===== config.mk =====
export PLATFORM = asap7
export DESIGN_NAME = line_clear_fx_timer_flat
export DESIGN_NICKNAME = d
export VERILOG_FILES = /design/src/rtl/line_clear_fx_timer_if.sv /design/src/rtl/line_clear_fx_timer.sv /design/src/flat_wrapper.sv
export SDC_FILE = /design/constraint.sdc
export NUM_CORES = 1
export LEC_CHECK = 0
export BUFFER_PORTS_ARGS = -buffer_cell BUFx2_ASAP7_75t_R
export CAP_MARGIN = 20
export CORE_AREA = 1 1 6.6 6.8
export CORNER = BC
export CTS_CLUSTER_SIZE = 24
export DETAILED_ROUTE_END_ITERATION = 10
export DIE_AREA = 0 0 7.6 7.8
export SETUP_SLACK_MARGIN = 50.0
export SLEW_MARGIN = 20
export SYNTH_ARGS = -nofsm -noshare
export SYNTH_HDL_FRONTEND = slang
export SYNTH_SLANG_ARGS = --single-unit

===== constraint.sdc =====
# times in ps, capacitances in fF
create_clock -name clk -period 225 [get_ports clk]
set_clock_uncertainty 20 [all_clocks]
set_input_delay 56.25 -clock clk [delete_from_list [all_inputs] [get_ports clk]]
set_output_delay 56.25 -clock clk [all_outputs]
set_load 1 [all_outputs]

===== src/rtl/line_clear_fx_timer_if.sv =====
// Signal bundle between the clear-event source and the line-clear effect timer.
// The master side issues tick/hit/abort; the slave side (the timer) returns the effect state.
interface line_clear_fx_timer_if #(
    parameter int CNT_W  = 6,
    parameter int LINE_W = 3
);
    logic              tick;
    logic              hit;
    logic [LINE_W-1:0] line_count;
    logic              abort;
    logic              active;
    logic              flash;
    logic [LINE_W-1:0] level;
    logic [CNT_W-1:0]  remaining;
    logic              done;

    modport master (
        output tick, hit, line_count, abort,
        input  active, flash, level, remaining, done
    );

    modport slave (
        input  tick, hit, line_count, abort,
        output active, flash, level, remaining, done
    );
endinterface


===== src/rtl/line_clear_fx_timer.sv =====
// Line-clear effect timer: loads a line-count dependent duration on a clear event,
// counts it down on the frame tick, blinks the cleared rows and pulses done on expiry.
//
//   state  | meaning
//   -------+---------------------------------------------------------------
//   S_IDLE | no effect; all outputs 0, tick ignored, waits for a valid hit
//   S_RUN  | effect running; counts remaining down on tick, flash blinking
module line_clear_fx_timer #(
    parameter int CNT_W       = 6,
    parameter int LINE_W      = 3,
    parameter int MAX_LINES   = 4,
    parameter int BASE_TICKS  = 3,
    parameter int STEP_TICKS  = 5,
    parameter int BLINK_TICKS = 2,
    parameter int MODE        = 0
) (
    input  logic                  clk,
    input  logic                  rst_n,
    line_clear_fx_timer_if.slave  bus
);

    localparam int               SUM_W   = CNT_W + LINE_W;
    localparam int               BC_W    = (BLINK_TICKS > 1) ? $clog2(BLINK_TICKS) : 1;
    localparam logic [CNT_W-1:0] CNT_MAX = {CNT_W{1'b1}};
    localparam logic [BC_W-1:0]  BC_LAST = BC_W'(BLINK_TICKS - 1);

    typedef enum logic {S_IDLE, S_RUN} state_t;

    state_t            r_state;
    logic [CNT_W-1:0]  r_rem;
    logic [LINE_W-1:0] r_level;
    logic              r_flash;
    logic [BC_W-1:0]   r_bcnt;
    logic              r_done;

    state_t            w_state_nxt;
    logic [CNT_W-1:0]  w_rem_nxt;
    logic [LINE_W-1:0] w_level_nxt;
    logic              w_flash_nxt;
    logic [BC_W-1:0]   w_bcnt_nxt;
    logic              w_done_nxt;

    logic              w_hit_ok;
    logic [SUM_W-1:0]  w_dur_raw;
    logic [CNT_W-1:0]  w_dur;
    logic [CNT_W:0]    w_acc;
    logic [CNT_W-1:0]  w_rem_acc;
    logic [CNT_W-1:0]  w_rem_max;
    logic [LINE_W-1:0] w_level_max;

    // Out-of-range line counts are dropped here so they never disturb a running effect.
    assign w_hit_ok = bus.hit && (bus.line_count != '0) &&
                      (bus.line_count <= LINE_W'(MAX_LINES));

    assign w_dur_raw = SUM_W'(BASE_TICKS) +
                       (SUM_W'(bus.line_count) - SUM_W'(1)) * SUM_W'(STEP_TICKS);
    assign w_dur     = (w_dur_raw > SUM_W'(CNT_MAX)) ? CNT_MAX : w_dur_raw[CNT_W-1:0];

    assign w_acc       = {1'b0, r_rem} + {1'b0, w_dur};
    assign w_rem_acc   = w_acc[CNT_W] ? CNT_MAX : w_acc[CNT_W-1:0];
    assign w_rem_max   = (w_dur > r_rem) ? w_dur : r_rem;
    assign w_level_max = (bus.line_count > r_level) ? bus.line_count : r_level;

    always_ff @(posedge clk or negedge rst_n) begin
        if (!rst_n) begin
            r_state <= S_IDLE;
            r_rem   <= '0;
            r_level <= '0;
            r_flash <= 1'b0;
            r_bcnt  <= '0;
            r_done  <= 1'b0;
        end else begin
            r_state <= w_state_nxt;
            r_rem   <= w_rem_nxt;
            r_level <= w_level_nxt;
            r_flash <= w_flash_nxt;
            r_bcnt  <= w_bcnt_nxt;
            r_done  <= w_done_nxt;
        end
    end

    always_comb begin
        w_state_nxt = r_state;
        w_rem_nxt   = r_rem;
        w_level_nxt = r_level;
        w_flash_nxt = r_flash;
        w_bcnt_nxt  = r_bcnt;
        w_done_nxt  = 1'b0;

        if (bus.abort) begin
            w_state_nxt = S_IDLE;
            w_rem_nxt   = '0;
            w_level_nxt = '0;
            w_flash_nxt = 1'b0;
            w_bcnt_nxt  = '0;
        end else if (w_hit_ok) begin
            w_state_nxt = S_RUN;
            if (r_state == S_IDLE || MODE == 0) begin
                w_rem_nxt   = w_dur;
                w_level_nxt = bus.line_count;
                w_flash_nxt = 1'b1;
                w_bcnt_nxt  = '0;
            end else begin
                // Extend/accumulate keep the flash phase so the blink stays smooth.
                w_level_nxt = w_level_max;
                w_rem_nxt   = (MODE == 1) ? w_rem_max : w_rem_acc;
            end
        end else if (bus.tick && r_state == S_RUN) begin
            if (r_rem <= CNT_W'(1)) begin
                w_state_nxt = S_IDLE;
                w_rem_nxt   = '0;
                w_level_nxt = '0;
                w_flash_nxt = 1'b0;
                w_bcnt_nxt  = '0;
                w_done_nxt  = 1'b1;
            end else begin
                w_rem_nxt = r_rem - CNT_W'(1);
                if (r_bcnt == BC_LAST) begin
                    w_bcnt_nxt  = '0;
                    w_flash_nxt = ~r_flash;
                end else begin
                    w_bcnt_nxt = r_bcnt + BC_W'(1);
                end
            end
        end
    end

    assign bus.active    = (r_state == S_RUN);
    assign bus.flash     = r_flash;
    assign bus.level     = r_level;
    assign bus.remaining = r_rem;
    assign bus.done      = r_done;

endmodule


===== src/flat_wrapper.sv =====
// flat-port wrapper written by rule: the top's interface ports become plain ports
module line_clear_fx_timer_flat 
#(
    parameter int CNT_W       = 6,
    parameter int LINE_W      = 3,
    parameter int MAX_LINES   = 4,
    parameter int BASE_TICKS  = 3,
    parameter int STEP_TICKS  = 5,
    parameter int BLINK_TICKS = 2,
    parameter int MODE        = 0
)
  (clk, rst_n, bus_tick, bus_hit, bus_line_count, bus_abort, bus_active, bus_flash, bus_level, bus_remaining, bus_done);
  line_clear_fx_timer_if #(.CNT_W(CNT_W), .LINE_W(LINE_W)) bus_i ();
  input  logic clk;
  input  logic rst_n;
  input wire logic [$bits(bus_i.tick)-1:0] bus_tick;
  input wire logic [$bits(bus_i.hit)-1:0] bus_hit;
  input wire logic [$bits(bus_i.line_count)-1:0] bus_line_count;
  input wire logic [$bits(bus_i.abort)-1:0] bus_abort;
  output wire logic [$bits(bus_i.active)-1:0] bus_active;
  output wire logic [$bits(bus_i.flash)-1:0] bus_flash;
  output wire logic [$bits(bus_i.level)-1:0] bus_level;
  output wire logic [$bits(bus_i.remaining)-1:0] bus_remaining;
  output wire logic [$bits(bus_i.done)-1:0] bus_done;
  assign bus_i.tick = bus_tick;
  assign bus_i.hit = bus_hit;
  assign bus_i.line_count = bus_line_count;
  assign bus_i.abort = bus_abort;
  assign bus_active = bus_i.active;
  assign bus_flash = bus_i.flash;
  assign bus_level = bus_i.level;
  assign bus_remaining = bus_i.remaining;
  assign bus_done = bus_i.done;
  line_clear_fx_timer #(.CNT_W(CNT_W), .LINE_W(LINE_W), .MAX_LINES(MAX_LINES), .BASE_TICKS(BASE_TICKS), .STEP_TICKS(STEP_TICKS), .BLINK_TICKS(BLINK_TICKS), .MODE(MODE)) u_core (.clk(clk), .rst_n(rst_n), .bus(bus_i));
endmodule

-- Word-level counts from Yosys, hierarchy flattened
Index checks and enable logic that the tools add are counted.
- input bits: 8
- flip-flop bits (word level): 13
- output and inout bits: 12
- logic and storage cells: 51
- reductions and logical operators: 9
- multiply operators: 1
- add/sub/neg operators: 4
- multiplexer cells: 27
- bitwise operators: 1
- magnitude comparators: 3
- operators with widths (operator ; number):
    two-way mux 6 bit ; 5
    two-way mux 1 bit ; 18
    two-way mux 3 bit ; 4
    adder 2 x 9 -> 9 bit (first input constant) ; 1
    greater-than comparator 9 x 6 -> 1 bit (second input constant) ; 1
    multiplier 9 x 3 -> 9 bit (second input constant) ; 1
    nonzero test 3 bit ; 3
    less-or-equal comparator 6 x 1 -> 1 bit (second input constant) ; 1
    subtractor 6 x 1 -> 6 bit (second input constant) ; 1
    AND reduction 2 bit ; 2
    nonzero test 4 bit ; 1
    subtractor 3 x 1 -> 4 bit (second input constant) ; 1
    less-or-equal comparator 3 bit (second input constant) ; 1
    logical AND 1 bit ; 3
    adder 1 bit (second input constant) ; 1
    inverter 1 bit ; 1

-- Logic depth before layout (Yosys ltp)
Gate-level depths: netlist (run 1).
- depth in word-level cells: 7
- mapped depth: 5
- depth with buffers taken out: 4

-- Worst setup path after synthesis (run 1)
No wires, ideal clock.
- path kind: reg2reg
- start point: reg u_core.r_rem[2] (netlist: u_core.bus.remaining[2])
- end point: reg u_core.r_flash (netlist: u_core.bus.flash)
- clock period less this slack: 186.2 ps
- arrival time: 151.5 ps
- required time: 190.2 ps
- cell stages (with the launch flop): 5
- path slack: 38.8 ps
- buffers on the path: 0
- library setup time: 14.8 ps
- cell sequence: DFFASRHQNx1 -> AND5x2 -> OR5x1 -> OA211x2 -> NOR2x2
- longest elaborated chain between the ends: 5
- elaborated cells on any way between the ends: 7
- those cells by class: 1 x order compare; 4 x mux; 2 x reduce/logical
- RTL lines (what ; line ; source):
    start, declared ; line_clear_fx_timer.sv:30 ; logic [CNT_W-1:0] r_rem;
    start signal, assigned ; line_clear_fx_timer.sv:74 ; r_rem <= w_rem_nxt;
    less-or-equal comparator 6 x 1 -> 1 bit (*) ; line_clear_fx_timer.sv:109 ; if (r_rem <= CNT_W'(1)) begin
    two-way mux 1 bit ; line_clear_fx_timer.sv:109 ;
    two-way mux 1 bit ; line_clear_fx_timer.sv:108 ; end else if (bus.tick && r_state == S_RUN) begin
    two-way mux 1 bit ; line_clear_fx_timer.sv:96 ; end else if (w_hit_ok) begin
    two-way mux 1 bit ; line_clear_fx_timer.sv:90 ; if (bus.abort) begin
    end signal, assigned ; line_clear_fx_timer.sv:76 ; r_flash <= w_flash_nxt;
    end, declared ; line_clear_fx_timer.sv:32 ; logic r_flash;
Mark *: on every way between the ends. The rest lies on a longest branch, timed or not. The select of a mux whose other input is x is not followed.
A chain may end at the register's enable or synchronous reset.

-- Worst setup path after layout (run 1)
- start point: reg u_core.r_rem[0] (netlist: u_core.bus.remaining[0])
- end point: reg u_core.r_rem[4] (netlist: u_core.bus.remaining[4])
- longest elaborated chain between the ends: 5
- elaborated cells on any way between the ends: 6
- those cells by class: 1 x add/sub; 1 x order compare; 4 x mux
- RTL lines (what ; line):
    subtractor 6 x 1 -> 6 bit or less-or-equal comparator 6 x 1 -> 1 bit (tied branches) ; line_clear_fx_timer.sv:117, line_clear_fx_timer.sv:109
    two-way mux 6 bit (*) ; line_clear_fx_timer.sv:109
    two-way mux 6 bit (*) ; line_clear_fx_timer.sv:108
    two-way mux 6 bit (*) ; line_clear_fx_timer.sv:96
    two-way mux 6 bit (*) ; line_clear_fx_timer.sv:90
Marks and branches as above.

==> reports/results.tsv, run 1 <==
stage	metric	value	unit
outcome	run_status	finished, final reports clean	
placement	dp_slack	27.5	ps
yosys	synthesis.yosys.warnings	1	
grt	grt_first_pass_wirelength	410	microns
die	placeableCoreArea	31.5	sq um
sta	grt_setup_unrepaired	yes	
critical_path	crit_path_cell_trace	BUFx3 > AND4x2 > XNOR2x2 > AND4x1 > AO211x2	
clock_network	cts-htree-levels	1	
critical_path	reg2regPathDepth	5	
yosys	synth_largest_area_cell	DFFASRHQNx1	
critical_path	critical_path_arrival	187	ps
final_layout	antenna_diode_count	0	
die	chipHeight	7.80	microns
critical_path	worst_path_max_delay_cell	DFFASRHQNx1	
detailed_routing	detailedRoute.firstIterationViolations	13	
grt	total_global_routing_track_utilization	0.0538	
die	initial_core_util	0.375	
clock_network	cts_root_buffer	BUFx2	
detailed_routing	totalWireLength	256	microns
clock_network	cts_hold_buffers	0	
final_layout	final_layout_size_suffix_gt1_frac	0.489	
placement	placement.io_buffers	19	
die	design.die.area	59.3	sq um
yosys	postSynthAreaPerCell	0.144	sq um
sta	hold_violations	0	
yosys	yosysMostFrequentCell	INVx1	
critical_path	worst_setup_path_start_kind	flip-flop	
critical_path	slowest_delay	48	ps
detailed_routing	drt-vias-per-instance	5.50	
clock_network	clock_tree_from_tritoncts	done	
yosys	post_synth_inst_count	82	
grt	pin_count_of_the_biggest_net_entering_global_routing	14	
sta	setup_slack	36.8	ps
power	power.leakage	9.46	nW
clock_network	cts.path.max_buffers	2	
die	row_count	21	
clock_network	clk_pin_slew	18	ps
yosys	synth-async-reset-ratio	1.00	
yosys	synth.top_cells.by_count	19 x INVx1, 13 x DFFASRHQNx1, 5 x AND3x1, 5 x AO21x1, 4 x OR3x1	
detailed_routing	post-route-drc-count	0	
sta	timing_max_transition_violations_final	0	
yosys	postSynth.topFlopCell	DFFASRHQNx1	
sta	max_freq	5310	MHz
placement	detailedPlacementHpwl	184	microns
critical_path	slack_of_the_worst_reg_to_reg_path	37	ps
die	floorplan.io_pins	20	
sta	tightestPinTransition	44.4	ps
yosys	synth.area.top_cells	DFFASRHQNx1 42%, INVx1 7.0%, XNOR2x2 4.1%	
yosys	yosys_register_bits	13	
critical_path	path_max_fanout	3	
sta	finalCriticalPeriod	188	ps
sta	final_setup_violations	0	
detailed_routing	number_of_antenna_violating_nets_in_the_routed_design	0	
detailed_routing	iteration_count_of_the_initial_detailed_routing_pass	3	
clock_network	cts-buffers-inserted	3	
die	dieWidth	7.60	microns
worst_hold_path	min_path_type	input port to asynchronous set/reset pin	
power	vdd_drop_max	5370	uV
final_layout	area_growth	46.8	%
run	maxCapViolCount	0	
detailed_routing	dr_wl_m3	127	microns
grt	overflow	0	
yosys	synth-seq-area-share	0.416	
power	power-per-cell-area	11900	nW/um^2
grt	first_global_vias	934	
sta	timing.final.crit_share	0.836	
detailed_routing	wl_cell	1.43	microns
clock_network	clkLatencyLatePin	31	ps
final_layout	design.final.nets	146	
yosys	netlist_area	11.8	sq um
placement	gp_congestion	0.462	
detailed_routing	m2_wire_length	93	microns
critical_path	timing_worst_setup_path_type	flip-flop to flip-flop	
critical_path	endpoint_kind	flip-flop	
detailed_routing	dr_total_vias	985	
yosys	post-synth-top-area-fraction	0.416	
yosys	synth.lib_cells_used.distinct	33	
sta	maxSlewHeadroom	0.861	
clock_network	clock_sink_count	13	
critical_path	cp_data_required_time	224	ps
sta	tns	0	ps
detailed_routing	routed_m4_length	26	microns
## repair_timing
action	in CTS	in global routing
setup endpoints to repair	12	16
setup buffers	18	3
pin swaps	3	4
gates resized for setup	10	4
## per-stage QoR
stage / cells / hold WS, ps / util / cell area [sq um] / power, mW
2_1_floorplan: 94 / 17.0 / - / 12.6 / 0.119
3_3_place_gp: 154 / 18.1 / 0.475 / 15.0 / 0.135
3_5_place_dp: 154 / 18.5 / 0.475 / 15.0 / 0.135
4_1_cts: 176 / 7.54 / 0.540 / 17.0 / 0.204
5_1_grt: 179 / 7.57 / 0.551 / 17.4 / 0.213
6_report: 179 / 6.70 / 0.551 / 17.4 / 0.207
## logic make-up (layout without fill, tap and decap cells)
logic type                Yosys count  after routing  share of synthesized area
xor gates and xnor gates            3              3                     0.0406
and+or+nand+nor                    25             25                      0.239
DFF                                13             13                      0.416
AOI/OAI and AO/OA                  20             20                      0.218
buffers and inverters              20             63                     0.0825
other                               1             13                    0.00369
## placed cells by master, fill, tap and decap left out, types with 3 or more instances in the layout
cell type,synthesis,routed
AND3x1,5,5
AO21x1,5,5
BUFx2,0,14
BUFx3,0,29
DFFASRHQNx1,13,13
INVx1,19,16
INVx2,0,3
OR3x1,4,4
TIEHIx1,1,13
XNOR2x2,3,3
## cell type report
class                      instances  area [sq um]
fill                             173          14.2
multi-input combinational         48          6.11
sequential                        13          4.93
timing repair buffer              40          3.38
tap                               42          1.22
inverter                          19         0.875
tie                               13         0.569
clock buffer                       4         0.292
## sequential cells by signal (all words and copies together) (netlist names)
register,cells
u_core.bus.remaining,6
u_core.bus.level,3
u_core.bus.active,1
u_core.bus.done,1
u_core.bus.flash,1
u_core.r_bcnt,1
## worst max-delay path: cells and delay by family (launching register included)
kind / cells / cell delay (ps)
AOI/OAI and AO/OA: 1 / 17
xor gates and xnor gates: 1 / 21
DFF: 1 / 48
buffers and inverters: 1 / 19
and+or+nand+nor: 2 / 51
## worst paths after layout
check	from	end
max	u_core.bus.remaining[0]	u_core.bus.remaining[4]
min	rst_n	u_core.r_bcnt
max reg2reg	u_core.bus.remaining[0]	u_core.bus.remaining[4]
min reg2reg	u_core.bus.level[2]	u_core.bus.level[2]
max in group asynchronous	rst_n	u_core.bus.remaining[5]
min in group clk	bus_abort	u_core.bus.flash
## report_power, final
| group | internal [mW] | leakage [nW] | switching [mW] |
|---|---|---|---|
| registers | 0.0619 | 1.36 | 0.00421 |
| logic | 0.0472 | 7.93 | 0.0409 |
| clock network | 0.0237 | 0.174 | 0.0288 |
## metal layers
layer	up-vias	global-route usage	part of all wire
M1	385	-	-
M2	528	0.113	0.36
M3	61	0.112	0.50
M4	11	0.0179	0.10
M5	0	0.0197	0.035
M6	0	0	0
M7	-	0	0
Note: power is estimated with default switching activity, not from simulation.
==> run 2: changes to the inputs <==
==> constraint.sdc (replaced) <==
# times in ps, capacitances in fF
create_clock -name clk -period 180 [get_ports clk]
set_clock_uncertainty 20 [all_clocks]
set_input_delay 45 -clock clk [delete_from_list [all_inputs] [get_ports clk]]
set_output_delay 45 -clock clk [all_outputs]
set_load 1 [all_outputs]
==> run 2 against run 1 <==
  * The run now ends with setup timing unresolved
  * Via count is 7.2% higher
  * Count of clock-buffer cells in the layout is the same
  * Register-to-register slack worse by 41 ps
  * Hold slack got worse by 3.2 ps
  * Combinational power is 52% higher
  * Design area is 9.1% higher
  * Wire length up 4.7%
  * Non-clock buffer count is 15 higher
  * Final cell count up 8.4%
  * Largest cell class unchanged
  * Highest routed layer unchanged
==> reports/results.tsv, run 2 (synthesis gave the netlist of run 1 again) <==
stage	metric	value	unit
sta	timing_max_transition_violations_final	0	
clock_network	clkLatencyLatePin	31	ps
clock_network	clock_tree_from_tritoncts	done	
worst_hold_path	min_path_type	input port to flip-flop	
placement	detailedPlacementHpwl	202	microns
critical_path	path_max_fanout	4	
critical_path	slowest_delay	53	ps
clock_network	cts_root_buffer	BUFx2	
critical_path	worst_path_max_delay_cell	DFFASRHQNx1	
grt	pin_count_of_the_biggest_net_entering_global_routing	14	
clock_network	cts-buffers-inserted	3	
sta	final_setup_violations	5	
run	maxCapViolCount	0	
grt	overflow	0	
critical_path	worst_setup_path_startpoint	u_core.bus.remaining[1]	
grt	use_m3	0.125	
sta	finalCriticalPeriod	187	ps
critical_path	worst_setup_path_start_kind	flip-flop	
critical_path	worst_r2r_endpoint	u_core.bus.remaining[3]	
clock_network	clk_pin_slew	19	ps
die	dieWidth	7.60	microns
detailed_routing	totalWireLength	268	microns
detailed_routing	wl_cell	1.38	microns
detailed_routing	drt-vias-per-instance	5.44	
critical_path	critical_path_arrival	122	ps
grt	grt_busiest_layer	M3	
power	power.leakage	11.2	nW
final_layout	largest_register_ffs	6	
grt	total_global_routing_track_utilization	0.0587	
placement	placement.io_buffers	19	
critical_path	cp_data_required_time	115	ps
grt	grt_use_m2	0.124	
detailed_routing	dr_total_vias	1056	
grt	first_global_vias	1018	
critical_path	timing_worst_setup_path_type	flip-flop to output pin	
sta	grt_setup_unrepaired	yes	
die	row_count	21	
critical_path	slack_of_the_worst_reg_to_reg_path	-4	ps
power	fin_total_pwr	0.282	mW
critical_path	timing.critical_path.mode_cell	BUFx3	
critical_path	endpoint_kind	output pin	
sta	setup_slack	-6.53	ps
final_layout	antenna_diode_count	0	
final_layout	area_growth	60.2	%
final_layout	final_cell_mix	44 x BUFx3, 13 x INVx1, 13 x DFFASRHQNx1, 13 x TIEHIx1, 12 x BUFx2	
sta	timing.final.crit_share	1.04	
sta	timing.hold.ws	3.46	ps
critical_path	crit_path_cell_trace	BUFx3 > INVx2 > BUFx3	
sta	max_freq	5360	MHz
final_layout	layout.cells.most_common	BUFx3	
clock_network	cts.path.max_buffers	2	
final_layout	layout.filler_cells	174	
final_layout	design.final.nets	161	
placement	dp_slack	-4.34	ps
final_layout	utilization	0.601	
critical_path	crit_end	bus_remaining[1]	
grt	grt_first_pass_wirelength	446	microns
sta	tightestPinTransition	43.7	ps
final_layout	final_layout_size_suffix_gt1_frac	0.566	
detailed_routing	iteration_count_of_the_initial_detailed_routing_pass	3	
grt	gr-usage-m4	0.0165	
die	floorplan.io_pins	20	
critical_path	worstReg2RegStart	u_core.bus.remaining[1]	
die	chipHeight	7.80	microns
die	design.die.area	59.3	sq um
critical_path	cp_num_cells	3	
critical_path	reg2regPathDepth	7	
critical_path	worst_path_dominant_cell_family	flip-flops	
detailed_routing	detailedRoute.firstIterationViolations	13	
die	placeableCoreArea	31.5	sq um
clock_network	clock_sink_count	13	
outcome	run_status	finished, violations left	
power	vdd_drop_max	7850	uV
clock_network	cts-htree-levels	1	
power	power-per-cell-area	14900	nW/um^2
detailed_routing	post-route-drc-count	0	
critical_path	timing.critical_path.buf_inv	3	
die	initial_core_util	0.375	
outcome	violations_in_the_final_reports	setup timing	
placement	gp_congestion	0.459	
detailed_routing	number_of_antenna_violating_nets_in_the_routed_design	0	
sta	maxSlewHeadroom	0.863	
sta	hold_violations	0	
-- run 2: cell type report --
| cell class | instances | area, sq um | area share |
|---|---|---|---|
| multi-input combinational | 48 | 6.14 | 0.324 |
| sequential | 13 | 4.93 | 0.260 |
| timing repair buffer | 55 | 4.87 | 0.257 |
| tap | 42 | 1.22 | 0.0646 |
| inverter | 19 | 0.948 | 0.0500 |
| tie | 13 | 0.569 | 0.0300 |
| clock buffer | 4 | 0.292 | 0.0154 |
-- run 2: timing repair --
action	in CTS	in global routing
hold endpoints to repair	13	0
hold buffers	1	0
gates resized for setup	21	4
endpoints found under the setup margin	25	25
pin swaps	9	7
setup buffers	14	7
-- run 2: power by group --
part           internal [mW]  total [mW]  switching, mW
clock network         0.0296      0.0666         0.0370
registers             0.0773      0.0822        0.00485
logic                 0.0761       0.134         0.0574
total                  0.183       0.282         0.0993
-- run 2: layer usage --
metal	up-vias	wire, microns
M5	0	9
M3	62	138
M6	0	0
M1	414	-
M4	13	20
M7	-	0
M2	567	100
-- run 2: metrics by stage --
step	cell area [sq um]	cells	setup TNS, ps
3_3_place_gp	16.1	168	-6.25
5_1_grt	19.0	194	-45.5
6_report	19.0	194	-16.1
4_1_cts	18.1	187	-7.42
3_5_place_dp	16.1	168	-8.67
2_1_floorplan	12.5	94	0
-- run 2: worst min path at each step --
| stage | startpoint | endpoint | depth (start not counted) |
|---|---|---|---|
| after floorplan | rst_n | u_core.bus.active | 0 |
| final | bus_abort | u_core.bus.flash | 2 |
| after global placement | u_core.bus.level[0] | u_core.bus.level[0] | 1 |
| after detailed placement | u_core.bus.level[0] | u_core.bus.level[0] | 1 |
| after global routing | bus_abort | u_core.bus.flash | 2 |
| after CTS | bus_abort | u_core.bus.flash | 2 |
==> run 3: changes to the inputs <==
--- a/config.mk
+++ b/config.mk
@@ -12,6 +12,7 @@
 export CTS_CLUSTER_SIZE = 24
 export DETAILED_ROUTE_END_ITERATION = 10
 export DIE_AREA = 0 0 7.6 7.8
+export REMOVE_ABC_BUFFERS = 1
 export SETUP_SLACK_MARGIN = 50.0
 export SLEW_MARGIN = 20
 export SYNTH_ARGS = -nofsm -noshare
==> run 3 against run 2 <==
  * Design area shrank 3.5%
  * Combinational power is 8% lower
  * Register-to-register slack improved by 3 ps
  * Sequential power is 0.6% higher
  * Die area unchanged
  * The flow still finishes with violations (setup timing)
  * Core utilization decreased by 2.1 points
  * Sequential share of layout area rose by 0.95 points
  * Wire length fell by 5.6%
  * Largest power group unchanged
  * Count of clock-buffer cells in the layout is the same
  * First-iteration DRC count shrank 7.7%
  * Clock power decreased by 0.8%
  * Via count decreased by 2.8%
==> reports/results.tsv, run 3 (synthesis gave the netlist of run 1 again) <==
stage	metric	value	unit
sta	maxSlewHeadroom	0.866	
placement	placement.io_buffers	19	
placement	gp_congestion	0.478	
die	dieWidth	7.60	microns
critical_path	worst_setup_path_startpoint	u_core.bus.remaining[1]	
grt	overflow	0	
power	power.net_switching	0.0951	mW
die	floorplan.io_pins	20	
final_layout	design.final.nets	157	
clock_network	cts-buffers-inserted	3	
detailed_routing	number_of_antenna_violating_nets_in_the_routed_design	0	
power	power.combinational.fraction	0.453	
critical_path	critical_path_arrival	179	ps
final_layout	largest_register_ffs	6	
critical_path	reg2regPathDepth	4	
sta	finalCriticalPeriod	181	ps
critical_path	crit_end	u_core.bus.flash	
clock_network	cts-htree-levels	1	
outcome	violations_in_the_final_reports	setup timing	
detailed_routing	totalWireLength	253	microns
run	maxCapViolCount	0	
final_layout	antenna_diode_count	0	
clock_network	cts_root_buffer	BUFx2	
final_layout	layout.filler_cells	175	
power	power-per-cell-area	14900	nW/um^2
sta	setup_slack	-1.12	ps
sta	timing.hold.ws	4.18	ps
detailed_routing	post-route-drc-count	0	
sta	final_setup_violations	3	
critical_path	worst_setup_path_start_kind	flip-flop	
clock_network	clk_pin_slew	19	ps
final_layout	multiInputGateArea	5.89	sq um
detailed_routing	iteration_count_of_the_initial_detailed_routing_pass	2	
placement	dp_slack	-5.49	ps
detailed_routing	dr_total_vias	1026	
clock_network	cts.path.max_buffers	2	
grt	pin_count_of_the_biggest_net_entering_global_routing	14	
clock_network	clock_tree_from_tritoncts	done	
final_layout	layout.cells.most_common	BUFx3	
die	row_count	21	
die	design.die.area	59.3	sq um
critical_path	timing_worst_setup_path_type	flip-flop to flip-flop	
final_layout	sequential_cell_area	4.93	sq um
power	power.share.clock	0.243	
detailed_routing	drt-vias-per-instance	5.40	
sta	hold_violations	0	
power	power.leakage	10.1	nW
sta	timing_max_transition_violations_final	0	
detailed_routing	detailedRoute.firstIterationViolations	12	
detailed_routing	wl_cell	1.33	microns
sta	tns	-2.35	ps
critical_path	worst_r2r_endpoint	u_core.bus.flash	
critical_path	worstReg2RegStart	u_core.bus.remaining[1]	
final_layout	final_layout_size_suffix_gt1_frac	0.520	
final_layout	final_cell_mix	39 x BUFx3, 16 x INVx1, 13 x BUFx2, 13 x DFFASRHQNx1, 13 x TIEHIx1	
power	p_sw_frac	0.349	
critical_path	endpoint_kind	flip-flop	
die	initial_core_util	0.375	
power	power.internal	0.177	mW
placement	place.detailed.instances	171	
die	placeableCoreArea	31.5	sq um
clock_network	clkLatencyLatePin	31	ps
grt	grt_first_pass_wirelength	415	microns
worst_hold_path	min_path_type	input port to flip-flop	
critical_path	slack_of_the_worst_reg_to_reg_path	-1	ps
grt	total_global_routing_track_utilization	0.0538	
grt	first_global_vias	978	
sta	timing.final.crit_share	1.01	
sta	max_freq	5520	MHz
die	chipHeight	7.80	microns
final_layout	area_growth	54.6	%
placement	detailedPlacementHpwl	204	microns
critical_path	path_max_fanout	5	
power	seq_power_share	0.304	
power	fin_total_pwr	0.272	mW
final_layout	finish.cell_count_without_fillers	190	
outcome	run_status	finished, violations left	
clock_network	clock_sink_count	13	
power	vdd_drop_max	6510	uV
sta	tightestPinTransition	42.7	ps
critical_path	cp_data_required_time	178	ps
sta	grt_setup_unrepaired	yes	
==> run 3: cell types whose count changed in the layout (fill, tap and decap cells not counted) <==
cell,before,now
BUFx3,44,39
BUFx2,12,13
AND2x4,2,1
INVx1,13,16
INVx3,2,1
NOR2x2,2,1
NOR2x1,0,1
INVx2,4,2
NAND3x2,1,0
NAND3x1,0,1
AND2x2,1,2
==> run 3: layout make-up <==
| cell class | instances | share of cell area |
|---|---|---|
| clock buffers | 4 | 0.0159 |
| inverters | 19 | 0.0486 |
| tie cells | 13 | 0.0311 |
| repair buffers | 51 | 0.246 |
| flip-flops and latches | 13 | 0.269 |
| well taps | 42 | 0.0669 |
| multi-input cells | 48 | 0.322 |
==> run 3: worst min-delay path by stage <==
| stage | to | from | slack (ps) | depth (start not counted) |
|---|---|---|---|---|
| 2_1_floorplan | u_core.bus.active | rst_n | 8 | 0 |
| 3_3_place_gp | u_core.bus.level[0] | u_core.bus.level[0] | 18 | 1 |
| 3_5_place_dp | u_core.bus.level[0] | u_core.bus.level[0] | 18 | 1 |
| 4_1_cts | u_core.bus.flash | bus_abort | 5 | 2 |
| 5_1_grt | u_core.bus.flash | bus_abort | 4 | 2 |
| 6_report | u_core.bus.flash | bus_abort | 4 | 2 |
==> run 3: power by group through the flow <==
stage                     Clock, mW  Sequential, mW  Combinational (mW)
after detailed placement          0          0.0855               0.103
after global routing         0.0691          0.0831               0.128
after global placement            0          0.0855               0.103
after floorplan                   0          0.0864              0.0584
final                        0.0661          0.0827               0.123
after CTS                    0.0661          0.0828               0.114
==> run 3: critical path: stages (launching register included) <==
cell and delay [ps]:
DFFASRHQNx1 55, AND5x2 28, OR5x1 27, OA211x2 29, NOR2x2 7
==> run 3: layer usage <==
metal | routed length (microns) | track usage | part of all wire
M4 | 18 | 0.0172 | 0.071
M2 | 97 | 0.115 | 0.38
M5 | 9 | 0.0146 | 0.036
M6 | 0 | 0 | 0
M7 | 0 | 0 | 0
M3 | 127 | 0.115 | 0.50
==> run 3: per-stage QoR <==
step / cell area [sq um] / util
finish: 18.3 / 0.580
global route: 18.3 / 0.580
CTS: 17.7 / 0.561
detailed placement: 16.4 / 0.521
global placement: 16.4 / 0.521
floorplan: 12.2 / -
==> run 3: repair_timing <==
| item | in CTS | in global routing |
|---|---|---|
| setup buffers | 8 | 6 |
| pin swaps | 11 | 2 |
| endpoints found under the hold margin | 13 | 0 |
| hold buffers | 1 | 0 |
| gates resized for setup | 14 | 2 |
| gates cloned | 0 | 0 |
| setup endpoints to repair | 25 | 25 |
